## src/rtl/fetch_unit_pkg.sv

```systemverilog
// Shared types and constants for the instruction fetch stage.
package fetch_unit_pkg;
   localparam int unsigned XLEN    = 64;
   localparam int unsigned INSTR_W = 32;
   localparam int unsigned PC_STEP = 4;
   localparam int unsigned ENTRY_W = XLEN + INSTR_W;

   localparam logic [XLEN-1:0]    RESET_PC_DEF = '0;
   localparam logic [INSTR_W-1:0] NOP          = 32'h0000_0013;

   typedef struct packed {
      logic [XLEN-1:0]    pc;
      logic [INSTR_W-1:0] instr;
   } fetch_entry_t;

   function automatic logic [XLEN-1:0] align_pc(input logic [XLEN-1:0] pc);
      return pc & ~XLEN'(3);
   endfunction
endpackage

```

## src/rtl/fetch_fifo.sv

```systemverilog
// Synchronous FIFO of fetched {pc, instr} entries with flush and occupancy count.
module fetch_fifo
   import fetch_unit_pkg::*;
#(
   parameter int unsigned DEPTH = 4
) (
   input  logic                         clk,
   input  logic                         rst,
   input  logic                         flush,
   input  logic                         push,
   input  logic [ENTRY_W-1:0]           wdata,
   input  logic                         pop,
   output logic [ENTRY_W-1:0]           rdata,
   output logic                         empty,
   output logic [$clog2(DEPTH+1)-1:0]   count
);
   localparam int unsigned PTR_W = $clog2(DEPTH);
   localparam int unsigned CNT_W = $clog2(DEPTH + 1);

   logic [ENTRY_W-1:0] mem_q [DEPTH];
   logic [PTR_W-1:0]   wr_ptr_q, wr_ptr_d;
   logic [PTR_W-1:0]   rd_ptr_q, rd_ptr_d;
   logic [CNT_W-1:0]   count_q, count_d;
   logic               do_push, do_pop;

   always_comb begin
      do_pop   = pop && (count_q != '0);
      do_push  = push && ((count_q != CNT_W'(DEPTH)) || do_pop);
      wr_ptr_d = wr_ptr_q;
      rd_ptr_d = rd_ptr_q;
      count_d  = count_q;
      if (flush) begin
         wr_ptr_d = '0;
         rd_ptr_d = '0;
         count_d  = '0;
      end else begin
         if (do_push) wr_ptr_d = wr_ptr_q + PTR_W'(1);
         if (do_pop)  rd_ptr_d = rd_ptr_q + PTR_W'(1);
         count_d = count_q + CNT_W'(do_push) - CNT_W'(do_pop);
      end
   end

   always_ff @(posedge clk) begin
      if (rst) begin
         wr_ptr_q <= '0;
         rd_ptr_q <= '0;
         count_q  <= '0;
      end else begin
         wr_ptr_q <= wr_ptr_d;
         rd_ptr_q <= rd_ptr_d;
         count_q  <= count_d;
      end
   end

   // Storage is not reset; contents are only observed while count is nonzero.
   always_ff @(posedge clk) begin
      if (do_push && !flush) mem_q[wr_ptr_q] <= wdata;
   end

   always_comb begin
      rdata = mem_q[rd_ptr_q];
      empty = (count_q == '0);
      count = count_q;
   end
endmodule

```

## src/rtl/fetch_unit.sv

```systemverilog
// Instruction fetch: sequential PC generation, credit-limited memory requests,
// redirect flush with drop of in-flight responses, and a buffered output queue.
module fetch_unit
   import fetch_unit_pkg::*;
#(
   parameter int unsigned     DEPTH    = 4,
   parameter logic [XLEN-1:0] RESET_PC = RESET_PC_DEF
) (
   input  logic               clk,
   input  logic               rst,
   output logic               imem_req_valid,
   output logic [XLEN-1:0]    imem_req_addr,
   input  logic               imem_req_ready,
   input  logic               imem_rsp_valid,
   input  logic [INSTR_W-1:0] imem_rsp_data,
   input  logic               redirect_valid,
   input  logic [XLEN-1:0]    redirect_pc,
   output logic               out_valid,
   output logic [INSTR_W-1:0] out_instr,
   output logic [XLEN-1:0]    out_pc,
   input  logic               out_ready
);
   localparam int unsigned CNT_W = $clog2(DEPTH + 1);
   localparam int unsigned SUM_W = CNT_W + 1;

   logic [XLEN-1:0]    req_pc_q, req_pc_d;
   logic [XLEN-1:0]    rsp_pc_q, rsp_pc_d;
   logic [CNT_W-1:0]   outstanding_q, outstanding_d;
   logic [CNT_W-1:0]   drop_cnt_q, drop_cnt_d;
   logic [CNT_W-1:0]   fifo_count;
   logic [SUM_W-1:0]   credit_used;
   logic [XLEN-1:0]    redirect_tgt;
   logic [ENTRY_W-1:0] fifo_rdata;
   logic               fifo_empty;
   logic               fifo_push;
   logic               req_fire;
   fetch_entry_t       push_entry;
   fetch_entry_t       head;

   // Every accepted request owns a FIFO slot, so pushes can never overflow.
   always_comb begin
      credit_used    = SUM_W'(outstanding_q) + SUM_W'(fifo_count);
      imem_req_valid = !rst && !redirect_valid && (credit_used < SUM_W'(DEPTH));
      imem_req_addr  = req_pc_q;
      req_fire       = imem_req_valid && imem_req_ready;
      redirect_tgt   = align_pc(redirect_pc);
      fifo_push      = imem_rsp_valid && !redirect_valid && (drop_cnt_q == '0);
      push_entry     = '{pc: rsp_pc_q, instr: imem_rsp_data};

      req_pc_d      = req_pc_q;
      rsp_pc_d      = rsp_pc_q;
      drop_cnt_d    = drop_cnt_q;
      outstanding_d = outstanding_q + CNT_W'(req_fire) - CNT_W'(imem_rsp_valid);

      if (req_fire) req_pc_d = req_pc_q + XLEN'(PC_STEP);
      if (imem_rsp_valid) begin
         if (drop_cnt_q != '0) drop_cnt_d = drop_cnt_q - CNT_W'(1);
         else                  rsp_pc_d   = rsp_pc_q + XLEN'(PC_STEP);
      end
      // Everything still in flight after this cycle belongs to the old path.
      if (redirect_valid) begin
         req_pc_d   = redirect_tgt;
         rsp_pc_d   = redirect_tgt;
         drop_cnt_d = outstanding_d;
      end
   end

   always_ff @(posedge clk) begin
      if (rst) begin
         req_pc_q      <= RESET_PC;
         rsp_pc_q      <= RESET_PC;
         outstanding_q <= '0;
         drop_cnt_q    <= '0;
      end else begin
         req_pc_q      <= req_pc_d;
         rsp_pc_q      <= rsp_pc_d;
         outstanding_q <= outstanding_d;
         drop_cnt_q    <= drop_cnt_d;
      end
   end

   fetch_fifo #(.DEPTH(DEPTH)) u_fifo (
      .clk   (clk),
      .rst   (rst),
      .flush (redirect_valid),
      .push  (fifo_push),
      .wdata (push_entry),
      .pop   (out_ready),
      .rdata (fifo_rdata),
      .empty (fifo_empty),
      .count (fifo_count)
   );

   always_comb begin
      head      = fetch_entry_t'(fifo_rdata);
      out_valid = !fifo_empty;
      out_instr = out_valid ? head.instr : NOP;
      out_pc    = head.pc;
   end
endmodule

```

## config.mk

```make
export PLATFORM = ihp-sg13g2
export DESIGN_NAME = fetch_unit
export DESIGN_NICKNAME = d
export VERILOG_FILES = /design/src/rtl/fetch_unit_pkg.sv /design/src/rtl/fetch_fifo.sv /design/src/rtl/fetch_unit.sv
export SDC_FILE = /design/constraint.sdc
export NUM_CORES = 1
export LEC_CHECK = 0
export ABC_AREA = 0
export BUFFER_PORTS_ARGS = -buffer_cell sg13g2_buf_4
export CORE_UTILIZATION = 46
export CTS_BUF_LIST = sg13g2_buf_4 sg13g2_buf_8
export DETAILED_ROUTE_END_ITERATION = 6
export GPL_TIMING_DRIVEN = 0
export PLACE_DENSITY = 0.74
export SKIP_CTS_REPAIR_TIMING = 1
export SYNTH_ARGS = -nofsm -noshare
export SYNTH_HDL_FRONTEND = slang
export SYNTH_SLANG_ARGS = --single-unit
```

## constraint.sdc

```tcl
create_clock -name clk -period 2.6 [get_ports clk]
set_input_delay 0.26 -clock clk [delete_from_list [all_inputs] [get_ports clk]]
set_output_delay 0.26 -clock clk [all_outputs]
set_load 0.03 [all_outputs]
```

==> run_results.csv, run 1 <==
group,metric,value,unit
drt,wirelength,107000,µm
sta,tightest_slew,491,ps
clock_network,clock-sinks,515,
clock_network,clk_latency,380,ps
yosys,synth_top_area_share,53.5,%
sta,slew_violations,0,
pwr,netSwitchingPower,3.69,mW
drt,avgViaCountPerCell,5.94,
yosys,syn_area,47100,µm²
yosys,netlist.top_cell.by_area,"dfrbpq_1",
critical_path,r2r-start,"u_fifo.count[0]$_SDFF_PP0_",
grt,grt_pass1_vias,20072,
yosys,yosys-top-cells-area,"dfrbpq_1, mux2_1, mux4_1, nand2_1, o21ai_1",
grt,antenna_found_initial,0,
drt,dr_wl_metal3,52400,µm
finish,n_antenna_cell,0,
status,violations,"max-fanout violations",
yosys,synth.most_common_cell,"dfrbpq_1",
critical_path,cp_slowest_cell,"buf_1",
yosys,synth-seq-cells,515,
drt,dr_wl_metal4,4360,µm
critical_path,cp-end-kind,"output port",
pwr,combPwrFrac,13.6,%
drt,firstDrtPassIters,5,
finish,synthToLayoutAreaGrowth,22.8,%
critical_path,crit_family,"buffers and inverters",
clock_network,root_buffer,"buf_8",
floorplanning,die_h,355,µm
grt,gr-usage-all-layers,11.0,%
grt,grt_pass1_wl,158000,µm
yosys,synth_flop_cell,"dfrbpq_1",
finish,final_nets,3243,
sta,tns,0,ps
floorplanning,num_rows,84,
floorplanning,core-area,102000,µm²
grt,grt_max_degree,17,
sta,period_share,92.6,%
critical_path,reg2regPathDepth,13,
clock_network,clockBufferDepth,3,
critical_path,rrSetupSlack,250,ps
placed_design,io_buffer_count,253,
critical_path,path_depth,7,
sta,drv_fanout,1,
drt,routed-via-count,18737,
critical_path,start_kind,"flop",
pwr,ir_worst_vdd,7.26,mV
drt,wl_per_cell,34.0,µm
finish,num-fill-cells,5149,
yosys,syn_inst,2156,
critical_path,critPathCapture,"out_pc[59]",
critical_path,critPathMaxFanout,8,
pwr,power_leakage,3110,nW
floorplanning,tap-cell-count,0,
drt,drc_errors,0,
yosys,synth_common_cells,"dfrbpq_1, mux2_1, nand2_1",
critical_path,required,2340,ps
yosys,ys_seq_area_share,53.5,%
sta,final-setup-viol-count,0,
job,drv_cap,0,
yosys,syn_avg_cell_area,21.9,µm²
critical_path,worstPathArrival,2150,ps
floorplanning,die_x,355,µm
sta,clock_skew,16.5,ps
critical_path,cp_num_buf_inv,6,
floorplanning,design.die.area,126000,µm²
sta,relSlewSlack,80.4,%
finish,fin_area,57900,µm²
placed_design,gp_congestion,0.578,
grt,overflow,0,
pwr,p_per_area,341,nW/µm²
floorplanning,pin_count,264,
sta,hold_viol,0,
sta,rsz0062_at_grt,"false",
sta,period_needed,2410,ps
critical_path,crit_chain,"buf_1 > buf_1 > buf_1 > buf_1 > buf_1 > mux4_1 > buf_4",
drt,ant_nets,0,
critical_path,max_stage_delay,350,ps
pwr,seqPwrFrac,61.8,%
pwr,swShare,18.7,%
clock_network,cts.reportedPaths.clkPinSlew,30,ps
pwr,p_clk_share,24.6,%
critical_path,critical_path_class,"reg2out",
critical_path,crit_path_frequent_cell,"buf_1",
placed_design,dpl-instance-area,55500,µm²
pwr,power.internal,16.1,mW
yosys,synth_warnings,1,
drt,drt_iter0_drc,1044,
drt,routedLengthmetal2,50500,µm
clock_network,htree_levels,4,
sta,fmax,0.415,GHz
clock_network,cts_tree,"done",
yosys,synth.distinct_cells,35,
placed_design,dpl.hpwl,86900,µm
hold_path,holdCritPathClass,"in2reg",
status,status,"finished, violations left",
clock_network,cts_buffers,82,
critical_path,r2r_end,"u_fifo.mem_q[1][91]$_DFFE_PP_",
finish,drive_gt1_share,17.0,%
floorplanning,start_util,46.4,%
## per-stage QoR
stage | hold WS, ps | power, mW | setup slack, ps | utilization, % | instances
after CTS | 6.97 | 19.8 | -171 | 57.0 | 3155
after global routing | 8.28 | 20.3 | 13.9 | 57.0 | 3157
final | 65.1 | 19.7 | 192 | 57.0 | 3157
after floorplan | 262 | 13.9 | 978 | - | 2673
after global placement | 271 | 14.8 | 456 | 53.8 | 2926
after detailed placement | 279 | 15.0 | 145 | 54.7 | 3055
## power groups by stage
stage          Sequential, mW  Clock (mW)  Combinational [mW]
2_1_floorplan            12.2           0                1.66
3_3_place_gp             12.2           0                2.59
3_5_place_dp             12.3           0                2.68
4_1_cts                  12.2        4.88                2.70
5_1_grt                  12.2        5.16                2.89
6_report                 12.2        4.86                2.68
## worst min path at each step
stage | start | endpoint | slack, ps | depth (start not counted)
after floorplan | u_fifo.mem_q[2][49]$_DFFE_PP_ | u_fifo.mem_q[2][49]$_DFFE_PP_ | 260 | 2
after global placement | u_fifo.mem_q[3][57]$_DFFE_PP_ | u_fifo.mem_q[3][57]$_DFFE_PP_ | 270 | 2
after detailed placement | u_fifo.mem_q[2][70]$_DFFE_PP_ | u_fifo.mem_q[2][70]$_DFFE_PP_ | 280 | 2
after CTS | redirect_pc[37] | imem_req_addr[37]$_SDFFE_PP0P_ | 7 | 3
after global routing | redirect_pc[11] | imem_req_addr[11]$_SDFFE_PP0P_ | 8 | 3
final | redirect_pc[11] | imem_req_addr[11]$_SDFFE_PP0P_ | 70 | 3
## placed cells by master (no fill, tap or decap), types with 53 or more instances in the layout
cell and n:
a21oi_1 105, buf_1 251, buf_2 88, buf_4 297, buf_8 121, dfrbpq_1 515, mux2_1 358, mux4_1 94
nand2_1 140, nand3_1 53, nor2_1 64, o21ai_1 109, tiehi 515
## routing by layer
metal	track usage, %	share of wire (%)	vias to the layer above
Metal5	0	0.14	-
Metal4	0.647	4.1	21
Metal3	19.4	49	507
Metal2	24.4	47	8577
Metal1	-	-	9632
## cell type report
class                   count  area (µm²)  share of cell area [%]
repair buffers            384        4650                    8.04
tie cells                 519        3770                    6.51
flip-flops and latches    515       25200                    43.6
plain buffers             277        2860                    4.94
clock buffers              98        2310                    3.99
multi-input cells        1319       18800                    32.5
inverters                  43         234                   0.404
clock inverters             2        10.9                  0.0188
## worst min-delay path, cell delays in order
cell and delay (ps):
buf_4 70, nand2_1 40, o21ai_1 40
## kinds of logic (layout without fill, tap and decap cells)
family	after synthesis	count (layout)	share of synthesized area, %
and+or+nand+nor	531	531	10.9
DFF	515	515	53.5
muxes	452	452	21.4
buffers and inverters	320	804	6.55
AOI/OAI and AO/OA	264	264	5.39
xor gates and xnor gates	72	72	2.22
other	2	519	0.0308
## sequential cells by signal, summed over array words and instances, names as in the netlist, named ones only
register / cells
drop_cnt_q: 3
u_fifo.count: 3
u_fifo.rd_ptr_q: 2
u_fifo.wr_ptr_q: 2
rsp_pc_q: 62
u_fifo.mem_q: 376
outstanding_q: 3
imem_req_addr: 62
(Power assumes the default switching activity.)
==> run 2: changes to the inputs <==
--- a/config.mk
+++ b/config.mk
@@ -12,5 +12,5 @@
 export DETAILED_ROUTE_END_ITERATION = 6
 export GPL_TIMING_DRIVEN = 0
-export PLACE_DENSITY = 0.74
+export PLACE_DENSITY = 0.72
 export SKIP_CTS_REPAIR_TIMING = 1
 export SYNTH_ARGS = -nofsm -noshare
==> constraint.sdc (replaced) <==
create_clock -name clk -period 2.6 [get_ports clk]
set_input_delay 0.39 -clock clk [delete_from_list [all_inputs] [get_ports clk]]
set_output_delay 0.39 -clock clk [all_outputs]
set_load 0.03 [all_outputs]
==> run 2 against run 1 <==
  * The flow still finishes with violations (max-fanout violations)
  * Sequential share of layout area about the same
  * Final area hardly changed
  * Count of clock-buffer cells in the layout shrank 1
  * Cell count is essentially flat
==> run_results.csv, run 2 (synthesized netlist as in run 1, its figures left out) <==
group,metric,value,unit
status,status,"finished, violations left",
status,violations,"max-fanout violations",
drt,avgViaCountPerCell,6.05,
sta,relSlewSlack,78.3,%
pwr,power_leakage,3110,nW
sta,period_share,94.4,%
critical_path,required,2850,ps
floorplanning,die_h,355,µm
clock_network,clockBufferDepth,3,
critical_path,start_kind,"flop",
sta,setup_ws,145,ps
clock_network,cts.reportedPaths.clkPinSlew,30,ps
critical_path,r2r-start,"u_fifo.count[0]$_SDFF_PP0_",
sta,period_needed,2450,ps
grt,grt_pass1_vias,20321,
clock_network,cts_buffers,82,
finish,final_util,57.0,%
floorplanning,start_util,46.4,%
clock_network,clk_latency,390,ps
drt,wirelength,109000,µm
sta,rsz0062_at_grt,"false",
clock_network,htree_levels,4,
sta,clock_skew,27.3,ps
drt,drc_errors,0,
sta,hold_slack,176,ps
placed_design,io_buffer_count,253,
drt,routed-via-count,19079,
drt,ant_nets,0,
critical_path,r2r_end,"u_fifo.mem_q[1][91]$_DFFE_PP_",
sta,hold_viol,0,
finish,drive_gt1_share,17.1,%
critical_path,cp-end-kind,"flop",
placed_design,dpl.hpwl,86800,µm
clock_network,root_buffer,"buf_8",
floorplanning,num_rows,84,
placed_design,gp_congestion,0.564,
sta,final-setup-viol-count,0,
placed_design,dpl-instance-area,55500,µm²
floorplanning,core-area,102000,µm²
critical_path,rrSetupSlack,150,ps
placed_design,dp_worst_setup_slack,10.4,ps
grt,antenna_found_initial,0,
job,drv_cap,0,
pwr,ir_worst_vdd,10.6,mV
clock_network,clock-sinks,515,
clock_network,cts_tree,"done",
sta,drv_fanout,1,
hold_path,min_to,"imem_req_addr[60]$_SDFFE_PP0P_",
sta,slew_violations,0,
finish,synthToLayoutAreaGrowth,22.7,%
floorplanning,design.die.area,126000,µm²
finish,largest_reg_flops,376,
hold_path,holdCritPathClass,"in2reg",
finish,fin_area,57800,µm²
grt,overflow,0,
floorplanning,die_x,355,µm
finish,top_register,"u_fifo.mem_q",
hold_path,min_from,"redirect_pc[60]",
critical_path,reg2regPathDepth,13,
drt,drt_iter0_drc,1059,
critical_path,critical_path_class,"reg2reg",
grt,gr-usage-all-layers,11.1,%
finish,mostFrequentLayoutCells,"dfrbpq_1, tiehi, mux2_1",
hold_path,hold_path_depth,3,
sta,fmax,0.407,GHz
finish,final_nets,3241,
drt,firstDrtPassIters,7,
grt,grt_max_degree,17,
finish,n_antenna_cell,0,
critical_path,critPathMaxFanout,8,
pwr,p_per_area,341,nW/µm²
sta,tightest_slew,543,ps
grt,grt_pass1_wl,159000,µm
drt,wl_per_cell,34.4,µm
critical_path,worstPathArrival,2710,ps
floorplanning,tap-cell-count,0,
floorplanning,pin_count,264,
run 2: layout make-up:
cell class | instances | area (µm²)
Timing Repair Buffer | 382 | 4630
Clock buffer | 97 | 2290
Fill cell | 5215 | 43700
Clock inverter | 2 | 16.3
Tie cell | 519 | 3770
Sequential cell | 515 | 25200
Multi-Input combinational cell | 1319 | 18800
Inverter | 43 | 234
Buffer | 277 | 2860
run 2: where the power goes:
group	total, mW	internal [mW]	switching [mW]
logic	2.68	1.40	1.28
clock network	4.86	2.74	2.11
registers	12.2	11.9	0.320
run 2: critical path, stage by stage, from the launching register on:
cell      delay [ps]
dfrbpq_1         170
buf_2            120
nor2_1           120
nand2_1          100
o21ai_1          120
buf_2            160
or2_1            100
nand2b_1          70
buf_4            130
buf_8            100
buf_1            390
buf_8            200
buf_1            300
mux2_1           240
run 2: worst max-delay path by stage:
stage	start	endpoint	slack (ps)
3_3_place_gp	flop	out_pc[59]	320
4_1_cts	flop	out_pc[61]	-300
3_5_place_dp	out_ready	u_fifo.mem_q[1][91]$_DFFE_PP_	10
2_1_floorplan	flop	out_pc[23]	970
5_1_grt	u_fifo.count[0]$_SDFF_PP0_	u_fifo.mem_q[1][91]$_DFFE_PP_	5
6_report	u_fifo.count[0]$_SDFF_PP0_	u_fifo.mem_q[1][91]$_DFFE_PP_	150
run 2: per-stage QoR:
| stage | instances | setup TNS [ps] | power, mW |
|---|---|---|---|
| 6_report | 3154 | 0 | 19.7 |
| 5_1_grt | 3154 | 0 | 20.3 |
| 4_1_cts | 3154 | -7980 | 19.8 |
| 3_5_place_dp | 3055 | 0 | 15.0 |
| 3_3_place_gp | 2926 | 0 | 14.8 |
| 2_1_floorplan | 2673 | 0 | 13.9 |
run 2: metal layers:
layer	track usage [%]	part of all wire (%)	wire, µm	vias to the layer above
Metal1	-	-	-	9621
Metal2	24.8	47	51200	8936
Metal3	19.6	49	53400	491
Metal4	0.482	3.5	3760	31
Metal5	0	0.15	163	-
